==> config.mk <==
export PLATFORM = ihp-sg13g2
export DESIGN_NAME = light_write_arbiter
export DESIGN_NICKNAME = d
export VERILOG_FILES = /design/src/rtl/light_pkg.sv /design/src/rtl/light_tick_prescaler.sv /design/src/rtl/light_write_arbiter.sv
export SDC_FILE = /design/constraint.sdc
export NUM_CORES = 1
export LEC_CHECK = 0
export BUFFER_PORTS_ARGS = -buffer_cell sg13g2_buf_4
export CAP_MARGIN = 20
export CORE_UTILIZATION = 35
export DETAILED_ROUTE_END_ITERATION = 16
export PLACE_DENSITY_LB_ADDON = 0.05
export SYNTH_ARGS = -nofsm -noshare
export SYNTH_HDL_FRONTEND = slang
export SYNTH_SLANG_ARGS = --single-unit
==> constraint.sdc <==
create_clock -name iCpuClock -period 4.3 [get_ports iCpuClock]
set_clock_uncertainty 0.2 [all_clocks]
set_input_delay 0.43 -clock iCpuClock [delete_from_list [all_inputs] [get_ports iCpuClock]]
set_output_delay 0.43 -clock iCpuClock [all_outputs]
set_load 0.02 [all_outputs]
==> src/rtl/light_pkg.sv <==
// Shared constants and frame helpers for the LED write arbiter and its pattern engine.
package light_pkg;

    // Pattern modes
    localparam logic [1:0] LIGHT_MODE_OFF     = 2'd0;
    localparam logic [1:0] LIGHT_MODE_BLINK   = 2'd1;
    localparam logic [1:0] LIGHT_MODE_MARQUEE = 2'd2;
    localparam logic [1:0] LIGHT_MODE_COUNTER = 2'd3;

    // LED driver half addresses
    localparam logic [1:0] LIGHT_ADDR_LO = 2'b00;
    localparam logic [1:0] LIGHT_ADDR_HI = 2'b10;

    // Pattern sequencer states
    localparam logic [1:0] ST_IDLE  = 2'd0;
    localparam logic [1:0] ST_WR_LO = 2'd1;
    localparam logic [1:0] ST_WR_HI = 2'd2;

    // Frame values loaded when a mode starts
    localparam logic [23:0] FRAME_START_BLINK   = 24'h000000;
    localparam logic [23:0] FRAME_START_MARQUEE = 24'h000001;
    localparam logic [23:0] FRAME_START_COUNTER = 24'h000000;

    function automatic logic [23:0] frame_start(input logic [1:0] mode);
        case (mode)
            LIGHT_MODE_BLINK:   frame_start = FRAME_START_BLINK;
            LIGHT_MODE_MARQUEE: frame_start = FRAME_START_MARQUEE;
            default:            frame_start = FRAME_START_COUNTER;
        endcase
    endfunction

    // Frame advance applied on each pattern tick
    function automatic logic [23:0] frame_step(input logic [1:0] mode, input logic [23:0] frame);
        case (mode)
            LIGHT_MODE_BLINK:   frame_step = ~frame;
            LIGHT_MODE_MARQUEE: frame_step = {frame[22:0], frame[23]};
            LIGHT_MODE_COUNTER: frame_step = frame + 24'd1;
            default:            frame_step = frame;
        endcase
    endfunction

endpackage

==> src/rtl/light_tick_prescaler.sv <==
// Free-running prescaler producing one tick every TICK_DIV cycles while running.
module light_tick_prescaler
    import light_pkg::*;
#(
    parameter int unsigned TICK_DIV = 25_000_000,
    localparam int unsigned CNT_W = $clog2(TICK_DIV)
) (
    input  logic iCpuClock,
    input  logic iCpuReset,
    input  logic iClear,
    input  logic iRun,
    output logic oTick
);

    logic [CNT_W-1:0] count_q;
    logic [CNT_W-1:0] count_d;
    logic             at_end;

    assign at_end = (count_q == CNT_W'(TICK_DIV - 1));
    // A clear outranks a coincident terminal count
    assign oTick  = iRun && !iClear && at_end;

    // Next count: held at zero when stopped or cleared, wraps at the terminal count
    always_comb begin
        count_d = count_q;
        if (!iRun || iClear) begin
            count_d = '0;
        end else if (at_end) begin
            count_d = '0;
        end else begin
            count_d = count_q + 1'b1;
        end
    end

    // Count register
    always_ff @(posedge iCpuClock or posedge iCpuReset) begin
        if (iCpuReset) begin
            count_q <= '0;
        end else begin
            count_q <= count_d;
        end
    end

endmodule

==> src/rtl/light_write_arbiter.sv <==
// Sole master of the LED driver write port: CPU stores pass straight through with absolute
// priority, and a pattern engine fills idle cycles with two-write (low, high) frame updates.
module light_write_arbiter
    import light_pkg::*;
#(
    parameter int unsigned TICK_DIV = 25_000_000
) (
    input  logic        iCpuClock,
    input  logic        iCpuReset,
    input  logic        iCpuLedWrite,
    input  logic [1:0]  iCpuLightAddress,
    input  logic [15:0] iCpuLightData,
    input  logic        iPatternEnable,
    input  logic [1:0]  iPatternMode,
    output logic        oDoLedWrite,
    output logic [1:0]  oLightAddress,
    output logic [15:0] oLightDataToWrite,
    output logic        oPatternBusy
);

    logic [1:0]  state_q, state_d;
    logic [1:0]  mode_q, mode_d;
    logic [23:0] frame_q, frame_d;

    logic        engine_on;
    logic        start;
    logic        tick;

    logic        pat_req;
    logic [1:0]  pat_addr;
    logic [15:0] pat_data;

    logic        write_d;
    logic [1:0]  addr_d;
    logic [15:0] data_d;
    logic        busy_d;

    assign engine_on = iPatternEnable && (iPatternMode != LIGHT_MODE_OFF);
    // The stored mode is parked at OFF while the engine is off, so this single compare
    // catches both the off->on transition and a mode change while running.
    assign start     = engine_on && (iPatternMode != mode_q);

    light_tick_prescaler #(
        .TICK_DIV (TICK_DIV)
    ) u_prescaler (
        .iCpuClock (iCpuClock),
        .iCpuReset (iCpuReset),
        .iClear    (start),
        .iRun      (engine_on),
        .oTick     (tick)
    );

    // Pattern engine next state and the pattern write request for this cycle
    always_comb begin
        state_d  = state_q;
        mode_d   = mode_q;
        frame_d  = frame_q;
        pat_req  = 1'b0;
        pat_addr = LIGHT_ADDR_LO;
        pat_data = frame_q[15:0];
        if (!engine_on) begin
            state_d = ST_IDLE;
            mode_d  = LIGHT_MODE_OFF;
        end else if (start) begin
            state_d = ST_IDLE;
            mode_d  = iPatternMode;
            frame_d = frame_start(iPatternMode);
        end else if (tick) begin
            // Any unfinished frame is dropped in favour of the new one
            state_d = ST_WR_LO;
            frame_d = frame_step(mode_q, frame_q);
        end else begin
            case (state_q)
                ST_WR_LO: begin
                    pat_req  = 1'b1;
                    pat_addr = LIGHT_ADDR_LO;
                    pat_data = frame_q[15:0];
                    if (!iCpuLedWrite) begin
                        state_d = ST_WR_HI;
                    end
                end
                ST_WR_HI: begin
                    pat_req  = 1'b1;
                    pat_addr = LIGHT_ADDR_HI;
                    pat_data = {8'h00, frame_q[23:16]};
                    if (!iCpuLedWrite) begin
                        state_d = ST_IDLE;
                    end
                end
                default: ;
            endcase
        end
    end

    // Output arbitration: CPU first, then the pattern request; address/data hold when idle
    always_comb begin
        write_d = 1'b0;
        addr_d  = oLightAddress;
        data_d  = oLightDataToWrite;
        if (iCpuLedWrite) begin
            write_d = 1'b1;
            addr_d  = iCpuLightAddress;
            data_d  = iCpuLightData;
        end else if (pat_req) begin
            write_d = 1'b1;
            addr_d  = pat_addr;
            data_d  = pat_data;
        end
        busy_d = (state_d != ST_IDLE);
    end

    // Engine state and registered outputs
    always_ff @(posedge iCpuClock or posedge iCpuReset) begin
        if (iCpuReset) begin
            state_q           <= ST_IDLE;
            mode_q            <= LIGHT_MODE_OFF;
            frame_q           <= 24'h000000;
            oDoLedWrite       <= 1'b0;
            oLightAddress     <= 2'b00;
            oLightDataToWrite <= 16'h0000;
            oPatternBusy      <= 1'b0;
        end else begin
            state_q           <= state_d;
            mode_q            <= mode_d;
            frame_q           <= frame_d;
            oDoLedWrite       <= write_d;
            oLightAddress     <= addr_d;
            oLightDataToWrite <= data_d;
            oPatternBusy      <= busy_d;
        end
    end

endmodule

==> flow_metrics.env, run 1 <==
export IMPL_routabilityCongestion=0.496
export IMPL_syn_num_nets=569
export IMPL_wire_per_inst_um=28.2
export IMPL_slew_limit_headroom=0.572
export IMPL_critPathSlowestCell="nor4_1"
export IMPL_cpLargestDelayFamily="simple AND/OR/NAND/NOR gates"
export IMPL_grt_max_degree=17
export IMPL_timing_fmax_mhz=423
export IMPL_netlist_instances=545
export IMPL_grt_pass1_vias=4088
export IMPL_slew_violations=0
export IMPL_ir_drop_uv=2850
export IMPL_place_inst=578
export IMPL_vias=3994
export IMPL_fin_worst_hold_slack_ps=102
export IMPL_syn_area_per_cell_um2=15.0
export IMPL_htreeDepth=4
export IMPL_rows=40
export IMPL_via_per_inst=6.63
export IMPL_ios=44
export IMPL_synthesis_area_um2=8150
export IMPL_final_cell_mix="73 x dfrbpq_1, 52 x nor2_1, 46 x o21ai_1"
export IMPL_diodes=0
export IMPL_nNetsFinal=621
export IMPL_fin_cells=602
export IMPL_synth_cell_types=33
export IMPL_fin_ws_ps=1940
export IMPL_yosysWarnings=1
export IMPL_leakagePower_uw=0.904
export IMPL_die_width_um=188
export IMPL_slowest_delay_ps=890
export IMPL_layout_commonest_cell="dfrbpq_1"
export IMPL_finalHoldViolCount=0
export IMPL_postRouteAntennaNets=0
export IMPL_fin_tns_setup_ps=0
export IMPL_grt_pass1_wl_um=27500
export IMPL_tightest_slew_ps=1070
export IMPL_drive_gt1_frac=0.111
export IMPL_clk_latency_ps=300
export IMPL_area_growth_pct=14.7
export IMPL_power_density_nw_per_um2=198
export IMPL_die_area_um2=35200
export IMPL_die_y_um=188
export IMPL_n_tap_cell=0
export IMPL_cts_setup_buffers=0
export IMPL_seqCellArea_um2=3580
export IMPL_clk_pin_slew_ps=30
export IMPL_drt_pass1_iter_count=5
export IMPL_violations="max-fanout violations"
export IMPL_finalSetupViolations=0
export IMPL_fill_cells=1440
export IMPL_postCtsResizedCells=0
export IMPL_antenna_found_initial=0
export IMPL_ys_ff_latch=73
export IMPL_cts_tree="done"
export IMPL_drt_iter0_drc=341
export IMPL_grt_overflow=0
export IMPL_outcome="complete, but fails checks"
export IMPL_numClockSinks=73
export IMPL_rsz0062_at_grt="no"
export IMPL_arrival_ps=2340
export IMPL_pre_cts_ws_ps=1690
export IMPL_clock_root_buffer="buf_8"
export IMPL_crit_fanout=8
export IMPL_path_class="flop to flop"
export IMPL_drv_fanout=1
export IMPL_critPathCaptureType="flop"
export IMPL_post_route_period_util=0.550
export IMPL_cts_buffers=17
export IMPL_gr_usage_all_layers=0.0675
export IMPL_path_cells="nor2b_1, a22oi_1, nand2b_1, nor4_1, mux2_1, a21o_1"
export IMPL_hpwl_um=12900
export IMPL_hold_buffers=0
export IMPL_drc=0
export IMPL_cap_violations=0
export IMPL_port_buffers=43
export IMPL_start_kind="flop"
export IMPL_routed_wl_um=17000
export IMPL_coreArea_um2=23000
export IMPL_crit_buf_inv=0
export IMPL_start_util=0.354
export IMPL_post_route_min_period_ps=2360
export IMPL_clk_path_buf_depth=2
export IMPL_crit_required_ps=4280
export IMPL_multi_input_area_um2=3880
export IMPL_hold_path_class="input port to flop"
export IMPL_yosysSeqAreaShare=0.439
cells in the mapped netlist:
cell type | number | area (µm²)
a21o_1 | 16 | 203
a21oi_1 | 26 | 236
a21oi_2 | 1 | 14.5
a221oi_1 | 3 | 43.5
a22oi_1 | 29 | 315
and2_1 | 18 | 163
and3_1 | 4 | 50.8
and4_1 | 6 | 87.1
buf_1 | 33 | 240
buf_2 | 12 | 109
buf_4 | 5 | 72.6
buf_8 | 5 | 118
dfrbpq_1 | 73 | 3580
inv_1 | 28 | 152
mux2_1 | 11 | 200
nand2_1 | 42 | 305
nand2_2 | 1 | 10.9
nand2b_1 | 7 | 63.5
nand3_1 | 39 | 354
nand3b_1 | 1 | 12.7
nand4_1 | 18 | 196
nor2_1 | 52 | 377
nor2_2 | 2 | 21.8
nor2b_1 | 12 | 109
nor3_1 | 10 | 90.7
nor4_1 | 6 | 65.3
nor4_2 | 3 | 65.3
o21ai_1 | 46 | 417
or2_1 | 7 | 63.5
or3_1 | 2 | 25.4
or4_1 | 2 | 29.0
xnor2_1 | 9 | 131
xor2_1 | 16 | 232
sequential cells by signal, indices dropped and copies added (netlist names):
name and count:
oLightAddress 2, mode_q 2, state_q 2, oDoLedWrite 1, oPatternBusy 1, oLightDataToWrite 16
frame_q 24, u_prescaler.count_q 25
per-layer routing:
layer   share of wire  global-route usage  wire [µm]  vias up
Metal3           0.42               0.100       7130       75
Metal2           0.55               0.178       9290     1865
Metal4          0.033            0.000883        552        2
Metal1              -                   -          -     2052
Metal5        0.00012                   0          2        -
worst register-to-register path: stages, from the launching register on:
cell and delay [ps]:
dfrbpq_1 260, nor2b_1 150, a22oi_1 100, nand2b_1 220, nor4_1 890, mux2_1 330
a21o_1 120
area by class of cell:
cell class	count	share of cell area
multi-input cells	389	0.415
flip-flops and latches	73	0.382
repair buffers	88	0.102
clock buffers	17	0.0801
inverters	28	0.0163
clock inverters	7	0.00408
logic make-up after synthesis:
logic type	after synthesis	synth area share
muxes	11	0.0245
xor gates and xnor gates	25	0.0445
DFF	73	0.439
and+or+nand+nor	232	0.256
buffers and inverters	83	0.0848
AOI/OAI and AO/OA	121	0.151
stage by stage:
stage	total power, µW	instance area, µm²	util
6_report	1850	9350	0.406
3_5_place_dp	1060	8560	0.372
2_1_floorplan	1010	8150	-
4_1_cts	1870	9350	0.406
3_3_place_gp	1060	8560	0.372
5_1_grt	1910	9350	0.406
path summary, 6_finish.rpt:
check                           cells past startpoint  slack, ps               endpoint                start
worst min-delay path                                3        100       oLightAddress[0]  iCpuLightAddress[0]
worst min register to register                      2        110       oLightAddress[0]     oLightAddress[0]
worst max-delay path                                6       1940  oLightDataToWrite[14]            mode_q[0]
worst max register to register                      6       1940  oLightDataToWrite[14]            mode_q[0]
min in group asynchronous                           2        260            oDoLedWrite            iCpuReset
max in group asynchronous                           6       2700             frame_q[6]            iCpuReset
report_power, final:
| part | switching [µW] | total, µW | internal, µW |
|---|---|---|---|
| Sequential | 7.51 | 943 | 935 |
| Clock | 239 | 801 | 561 |
| Combinational | 58.9 | 108 | 48.6 |
| Total | 305 | 1850 | 1540 |
(Power assumes the default switching activity.)
==> inputs of run 2 (changes only) <==
--- a/config.mk
+++ b/config.mk
@@ -5,6 +5,7 @@
 export SDC_FILE = /design/constraint.sdc
 export NUM_CORES = 1
 export LEC_CHECK = 0
+export ABC_AREA = 1
 export BUFFER_PORTS_ARGS = -buffer_cell sg13g2_buf_4
 export CAP_MARGIN = 20
 export CORE_UTILIZATION = 35
==> constraint.sdc (replaced) <==
create_clock -name iCpuClock -period 2.09 [get_ports iCpuClock]
set_clock_uncertainty 0.2 [all_clocks]
set_input_delay 0.209 -clock iCpuClock [delete_from_list [all_inputs] [get_ports iCpuClock]]
set_output_delay 0.209 -clock iCpuClock [all_outputs]
set_load 0.02 [all_outputs]
==> run 2 against run 1 <==
The run still ends with max-fanout violations unresolved. Hold slack got worse by 20 ps. First-iteration DRC count decreased by 35%. Flip-flop and latch count unchanged. Critical path depth increased by 13. Clock power increased by 100%. Core utilization increased by 6.9 points. Synthesized cell count decreased by 8.8%. Register-to-register slack got worse by 1900 ps. Global-route usage about the same. Critical endpoint is now u_prescaler.count_q[9].
==> flow_metrics.env, run 2 <==
export IMPL_die_y_um=178
export IMPL_numClockSinks=73
export IMPL_crit_fanout=3
export IMPL_combPwrFrac=0.062
export IMPL_post_route_min_period_ps=2070
export IMPL_final_cell_mix="82 x inv_1, 75 x nand2_1, 72 x buf_1"
export IMPL_internal_power_uw=3190
export IMPL_rsz0062_at_grt="yes"
export IMPL_ys_flop_type="dfrbpq_1"
export IMPL_rows=37
export IMPL_fin_tns_setup_ps=0
export IMPL_slew_violations=0
export IMPL_yosysMostFrequentCell="nand2_1"
export IMPL_slew_limit_headroom=0.897
export IMPL_grt_overflow=0
export IMPL_port_buffers=43
export IMPL_grt_max_degree=17
export IMPL_largest_reg_flops=25
export IMPL_tightest_slew_ps=259
export IMPL_pwr_share_seq=0.509
export IMPL_seqCellArea_um2=3580
export IMPL_die_width_um=178
export IMPL_drive_gt1_frac=0.146
export IMPL_outcome="complete, but fails checks"
export IMPL_clk_latency_ps=290
export IMPL_multi_input_area_um2=3030
export IMPL_vias=3815
export IMPL_r2r_cells=19
export IMPL_post_route_period_util=0.989
export IMPL_yosys_top_cells_count="77 x nand2_1, 76 x inv_1, 73 x dfrbpq_1, 44 x nor2_1"
export IMPL_drc=0
export IMPL_leakagePower_uw=0.707
export IMPL_clk_path_buf_depth=2
export IMPL_crit_required_ps=2040
export IMPL_netlist_instances=497
export IMPL_diodes=0
export IMPL_power_density_nw_per_um2=404
export IMPL_yosysSeqAreaShare=0.502
export IMPL_timing_fmax_mhz=484
export IMPL_clk_pin_slew_ps=30
export IMPL_yosysTopAreaCellShare=0.502
export IMPL_finalHoldViolCount=0
export IMPL_yosysWarnings=1
export IMPL_critPathCaptureType="flop"
export IMPL_arrival_ps=2020
export IMPL_hold_path_class="input port to async pin"
export IMPL_ys_ff_latch=73
export IMPL_grt_pass1_vias=3931
export IMPL_n_tap_cell=0
export IMPL_postRouteAntennaNets=0
export IMPL_coreArea_um2=19900
export IMPL_drv_fanout=1
export IMPL_hpwl_um=11500
export IMPL_syn_num_nets=521
export IMPL_clock_root_buffer="buf_8"
export IMPL_fill_cells=1190
export IMPL_start_kind="flop"
export IMPL_area_growth_pct=32.6
export IMPL_drt_pass1_iter_count=4
export IMPL_power_uw=3810
export IMPL_swShare=0.162
export IMPL_layout_commonest_cell="inv_1"
export IMPL_syn_area_per_cell_um2=14.3
export IMPL_regMostFlops="u_prescaler.count_q"
export IMPL_ios=44
export IMPL_start_util=0.358
export IMPL_die_area_um2=31600
export IMPL_synth_largest_area_cell="dfrbpq_1"
export IMPL_synthesis_area_um2=7120
export IMPL_path_class="flop to flop"
export IMPL_wire_per_inst_um=23.5
export IMPL_nNetsFinal=671
export IMPL_cts_buffers=17
export IMPL_cts_tree="done"
export IMPL_finalSetupViolations=0
export IMPL_htreeDepth=4
export IMPL_gr_usage_all_layers=0.0673
export IMPL_drt_iter0_drc=222
export IMPL_clkPwrFrac=0.428
export IMPL_ir_drop_uv=5290
export IMPL_synth_cell_types=25
export IMPL_synth_area_leaders="dfrbpq_1 50%, nand2_1 7.9%, inv_1 5.8%"
export IMPL_via_per_inst=5.85
export IMPL_violations="max-fanout violations"
export IMPL_routed_wl_um=15300
export IMPL_grt_pass1_wl_um=24200
export IMPL_antenna_found_initial=0
export IMPL_largest_registers="u_prescaler.count_q: 25 flops, frame_q: 24 flops, oLightDataToWrite: 16 flops"
export IMPL_routabilityCongestion=0.458
export IMPL_cap_violations=0
export IMPL_switchingPower_uw=619
-- run 2: changes by cell type after synthesis, sizes merged, moves of 6 or more --
cell and delta:
nor2 -9, a21oi -6, buf -37, nand2 +35, mux2 -11, nor3 +19, nand4 -9, inv +49
and2 -17, o21ai -6, nor2b -7, and4 -6, xor2 -16, or2 -7
-- run 2: area by class of cell --
type / count / share of cell area
Sequential cell: 73 / 0.379
Clock inverter: 7 / 0.00404
Inverter: 77 / 0.0448
Multi-Input combinational cell: 329 / 0.321
Clock buffer: 17 / 0.0794
Timing Repair Buffer: 149 / 0.172
-- run 2: kinds of logic (layout without fill, tap and decap cells) --
| logic type | after synthesis | count (layout) | share of synthesized area |
|---|---|---|---|
| AND/OR/NAND/NOR | 214 | 214 | 0.252 |
| AO/OA/AOI/OAI | 110 | 110 | 0.157 |
| buffers and inverters | 95 | 250 | 0.0785 |
| flip-flops | 73 | 73 | 0.502 |
| XOR/XNOR | 5 | 5 | 0.0102 |
-- run 2: per-stage QoR --
stage                     cells   util  setup slack [ps]  hold WS, ps  area [µm²]
final                       652  0.475              22.3         82.5        9440
after global routing        652  0.475              -118          108        9440
after CTS                   629  0.464              60.8         91.4        9220
after detailed placement    582  0.405              80.3         88.0        8060
after global placement      582  0.405              84.2         78.2        8060
after floorplan             497      -               140         58.6        7120
-- run 2: power by group through the flow --
stage          clock network, µW  registers [µW]  logic (µW)
2_1_floorplan                  0            1980        83.5
3_3_place_gp                   0            1960         211
3_5_place_dp                   0            1960         212
4_1_cts                     1670            1940         239
5_1_grt                     1720            1940         261
6_report                    1630            1940         237
-- run 2: timing repair --
action / 4_1_cts / 5_1_grt
setup buffers: 0 / 23
setup endpoints to repair: 0 / 23
hold buffers: 23 / 0
hold endpoints to repair: 21 / 0
gates resized for setup: 0 / 15
-- run 2: metal layers --
layer | global-route usage | wire [µm] | up-vias
Metal4 | 0 | 292 | 0
Metal2 | 0.146 | 7040 | 1723
Metal1 | - | - | 2037
Metal3 | 0.125 | 7970 | 55
Metal5 | 0 | 0 | -
-- run 2: worst paths after layout --
path | start | slack, ps | to
min in group iCpuClock | oLightAddress[0] | 100 | oLightAddress[0]
max reg2reg | u_prescaler.count_q[1] | 20 | u_prescaler.count_q[9]
min | iCpuReset | 80 | frame_q[16]
min reg2reg | oLightAddress[0] | 100 | oLightAddress[0]
max in group asynchronous | iCpuReset | 1140 | oLightDataToWrite[15]
max | u_prescaler.count_q[1] | 20 | u_prescaler.count_q[9]
-- run 2: critical path, cell delays in order (launching register included) --
cell      delay, ps
dfrbpq_2        190
nand3_1         110
nor3_2          130
nand4_1         190
buf_1           120
buf_1            70
buf_1            60
buf_1            60
buf_1            80
buf_1            60
buf_1            60
buf_1            70
buf_1            70
buf_1            70
buf_1            60
buf_1            60
buf_1            80
nor2_2           60
nor2_1           40
nor3_1           80
==> inputs of run 3 (changes only) <==
--- a/config.mk
+++ b/config.mk
@@ -5,7 +5,7 @@
 export SDC_FILE = /design/constraint.sdc
 export NUM_CORES = 1
 export LEC_CHECK = 0
-export ABC_AREA = 1
+export ABC_AREA = 0
 export BUFFER_PORTS_ARGS = -buffer_cell sg13g2_buf_4
 export CAP_MARGIN = 20
 export CORE_UTILIZATION = 35
==> constraint.sdc (replaced) <==
create_clock -name iCpuClock -period 2.55 [get_ports iCpuClock]
set_clock_uncertainty 0.2 [all_clocks]
set_input_delay 0.255 -clock iCpuClock [delete_from_list [all_inputs] [get_ports iCpuClock]]
set_output_delay 0.255 -clock iCpuClock [all_outputs]
set_load 0.02 [all_outputs]
==> run 3 against run 2 <==
The run still ends with max-fanout violations unresolved. Final cell count fell by 3.4%. Power shrank 18%. Sequential share of layout area is 1.3 points lower. Combinational power shrank 13%. Core utilization decreased by 5.0 points. Worst setup slack improved by 280 ps. Critical endpoint is now oLightDataToWrite[4]. Highest routed layer is now Metal5.
==> flow_metrics.env, run 3 (synthesis gave the netlist of run 1 again) <==
export IMPL_fin_worst_hold_slack_ps=70.1
export IMPL_hold_path_class="input port to flop"
export IMPL_ir_drop_uv=6000
export IMPL_postCtsResizedCells=0
export IMPL_largest_reg_flops=25
export IMPL_rr_endpoint="oLightDataToWrite[4]"
export IMPL_postRouteAntennaNets=0
export IMPL_port_buffers=43
export IMPL_routabilityCongestion=0.492
export IMPL_ios=44
export IMPL_power_density_nw_per_um2=321
export IMPL_die_y_um=188
export IMPL_tightest_slew_ps=386
export IMPL_crit_required_ps=2520
export IMPL_drc=0
export IMPL_reg2reg_slack_ps=360
export IMPL_layout_commonest_cell="dfrbpq_1"
export IMPL_cap_violations=0
export IMPL_rsz0062_at_grt="no"
export IMPL_htreeDepth=4
export IMPL_via_per_inst=6.44
export IMPL_drive_gt1_frac=0.106
export IMPL_coreArea_um2=23000
export IMPL_numClockSinks=73
export IMPL_seqCellArea_um2=3580
export IMPL_grt_overflow=0
export IMPL_clk_pin_slew_ps=30
export IMPL_post_route_period_util=0.882
export IMPL_area_growth_pct=19.9
export IMPL_wl_metal4_um=622
export IMPL_arrival_ps=2220
export IMPL_rows=40
export IMPL_hpwl_um=13300
export IMPL_hold_path_depth=3
export IMPL_multi_input_area_um2=3880
export IMPL_fill_cells=1404
export IMPL_grt_pass1_wl_um=27900
export IMPL_holdPathEnd="oLightDataToWrite[11]"
export IMPL_path_cells="dlygate4sd3_1, buf_4, nor2b_1, a22oi_1, nand2b_1, buf_1, nor2_1, buf_1, a22oi_1, dlygate4sd3_1, o21ai_1"
export IMPL_largest_registers="u_prescaler.count_q: 25 flops, frame_q: 24 flops, oLightDataToWrite: 16 flops"
export IMPL_die_area_um2=35200
export IMPL_holdCritStartpoint="iCpuLedWrite"
export IMPL_slew_violations=0
export IMPL_critPathSlowestCell="dlygate4sd3_1"
export IMPL_finalHoldViolCount=0
export IMPL_n_tap_cell=0
export IMPL_regMostFlops="u_prescaler.count_q"
export IMPL_finalSetupViolations=0
export IMPL_critPathCaptureType="flop"
export IMPL_fin_cells=630
export IMPL_crit_fanout=8
export IMPL_path_class="input port to flop"
export IMPL_start_util=0.354
export IMPL_final_cell_mix="73 x dfrbpq_1, 52 x nor2_1, 49 x buf_1"
export IMPL_post_route_min_period_ps=2250
export IMPL_antenna_found_initial=0
export IMPL_routed_wl_um=17700
export IMPL_timing_fmax_mhz=445
export IMPL_die_width_um=188
export IMPL_wire_per_inst_um=28.1
export IMPL_drt_pass1_iter_count=4
export IMPL_clk_path_buf_depth=2
export IMPL_fin_tns_setup_ps=0
export IMPL_grt_max_degree=17
export IMPL_outcome="complete, but fails checks"
export IMPL_cts_buffers=17
export IMPL_slew_limit_headroom=0.846
export IMPL_gr_usage_all_layers=0.0691
export IMPL_rr_startpoint="mode_q[1]"
export IMPL_diodes=0
export IMPL_vias=4060
export IMPL_slowest_delay_ps=390
export IMPL_wl_metal2_um=9860
export IMPL_drv_fanout=1
export IMPL_wl_metal3_um=7180
export IMPL_leakagePower_uw=0.884
export IMPL_clk_latency_ps=300
export IMPL_place_inst=582
export IMPL_clock_root_buffer="buf_8"
export IMPL_power_uw=3140
export IMPL_grt_pass1_vias=4139
export IMPL_cts_tree="done"
export IMPL_nNetsFinal=649
export IMPL_start_kind="input port"
export IMPL_violations="max-fanout violations"
export IMPL_cts_setup_buffers=0
export IMPL_r2r_cells=10
export IMPL_drt_iter0_drc=290
==> run 3: changes by cell type in the layout (fill, tap and decap cells not counted), sizes merged, moves of 6 or more <==
cell,before,now
nand2,78,43
mux2,0,11
inv,84,35
and2,1,18
and4,0,6
nor2b,5,12
a21oi,21,27
or2,0,7
o21ai,40,46
nor3,29,10
nand4,9,18
xor2,0,16
nor2,45,54
buf,143,109
==> run 3: worst max path at each step <==
stage	startpoint	endpoint	slack, ps	cells after the start
global placement	u_prescaler.count_q[0]	oLightDataToWrite[5]	600	7
CTS	iPatternMode[0]	oLightDataToWrite[0]	300	11
floorplan	iCpuReset	frame_q[0]	620	1
finish	iPatternMode[0]	oLightDataToWrite[4]	300	11
global route	iPatternMode[0]	oLightDataToWrite[4]	190	11
detailed placement	u_prescaler.count_q[0]	oLightDataToWrite[5]	590	7
==> run 3: where the power goes <==
part	total, µW	internal, µW	switching [µW]
logic	206	102	104
clock network	1350	946	398
registers	1590	1580	11.1
==> run 3: worst max-delay path: cells and delay by family <==
family | cells | cell delay (ps)
AO/OA/AOI/OAI | 3 | 250
buffers and inverters | 5 | 1230
AND/OR/NAND/NOR | 3 | 480
==> run 3: repair_timing <==
item | in CTS | in global routing
setup endpoints to repair | 0 | 0
hold endpoints to repair | 20 | 0
hold buffers | 24 | 0
==> run 3: metrics by stage <==
step	utilization	worst slack (ps)	area, µm²
after detailed placement	0.373	590	8590
after floorplan	-	616	8150
final	0.425	301	9770
after global routing	0.425	193	9770
after CTS	0.425	300	9770
after global placement	0.373	605	8590
==> run 3: final cells by class <==
| class | count | area share |
|---|---|---|
| multi-input cells | 389 | 0.397 |
| clock inverters | 7 | 0.00390 |
| inverters | 28 | 0.0156 |
| flip-flops and latches | 73 | 0.366 |
| repair buffers | 116 | 0.140 |
| clock buffers | 17 | 0.0767 |
==> run 3: metal layers <==
metal,part of all wire,global-route usage,vias to the layer above
Metal5,0.00034,0,-
Metal4,0.035,0.00227,2
Metal3,0.41,0.102,82
Metal2,0.56,0.182,1876
Metal1,-,-,2100
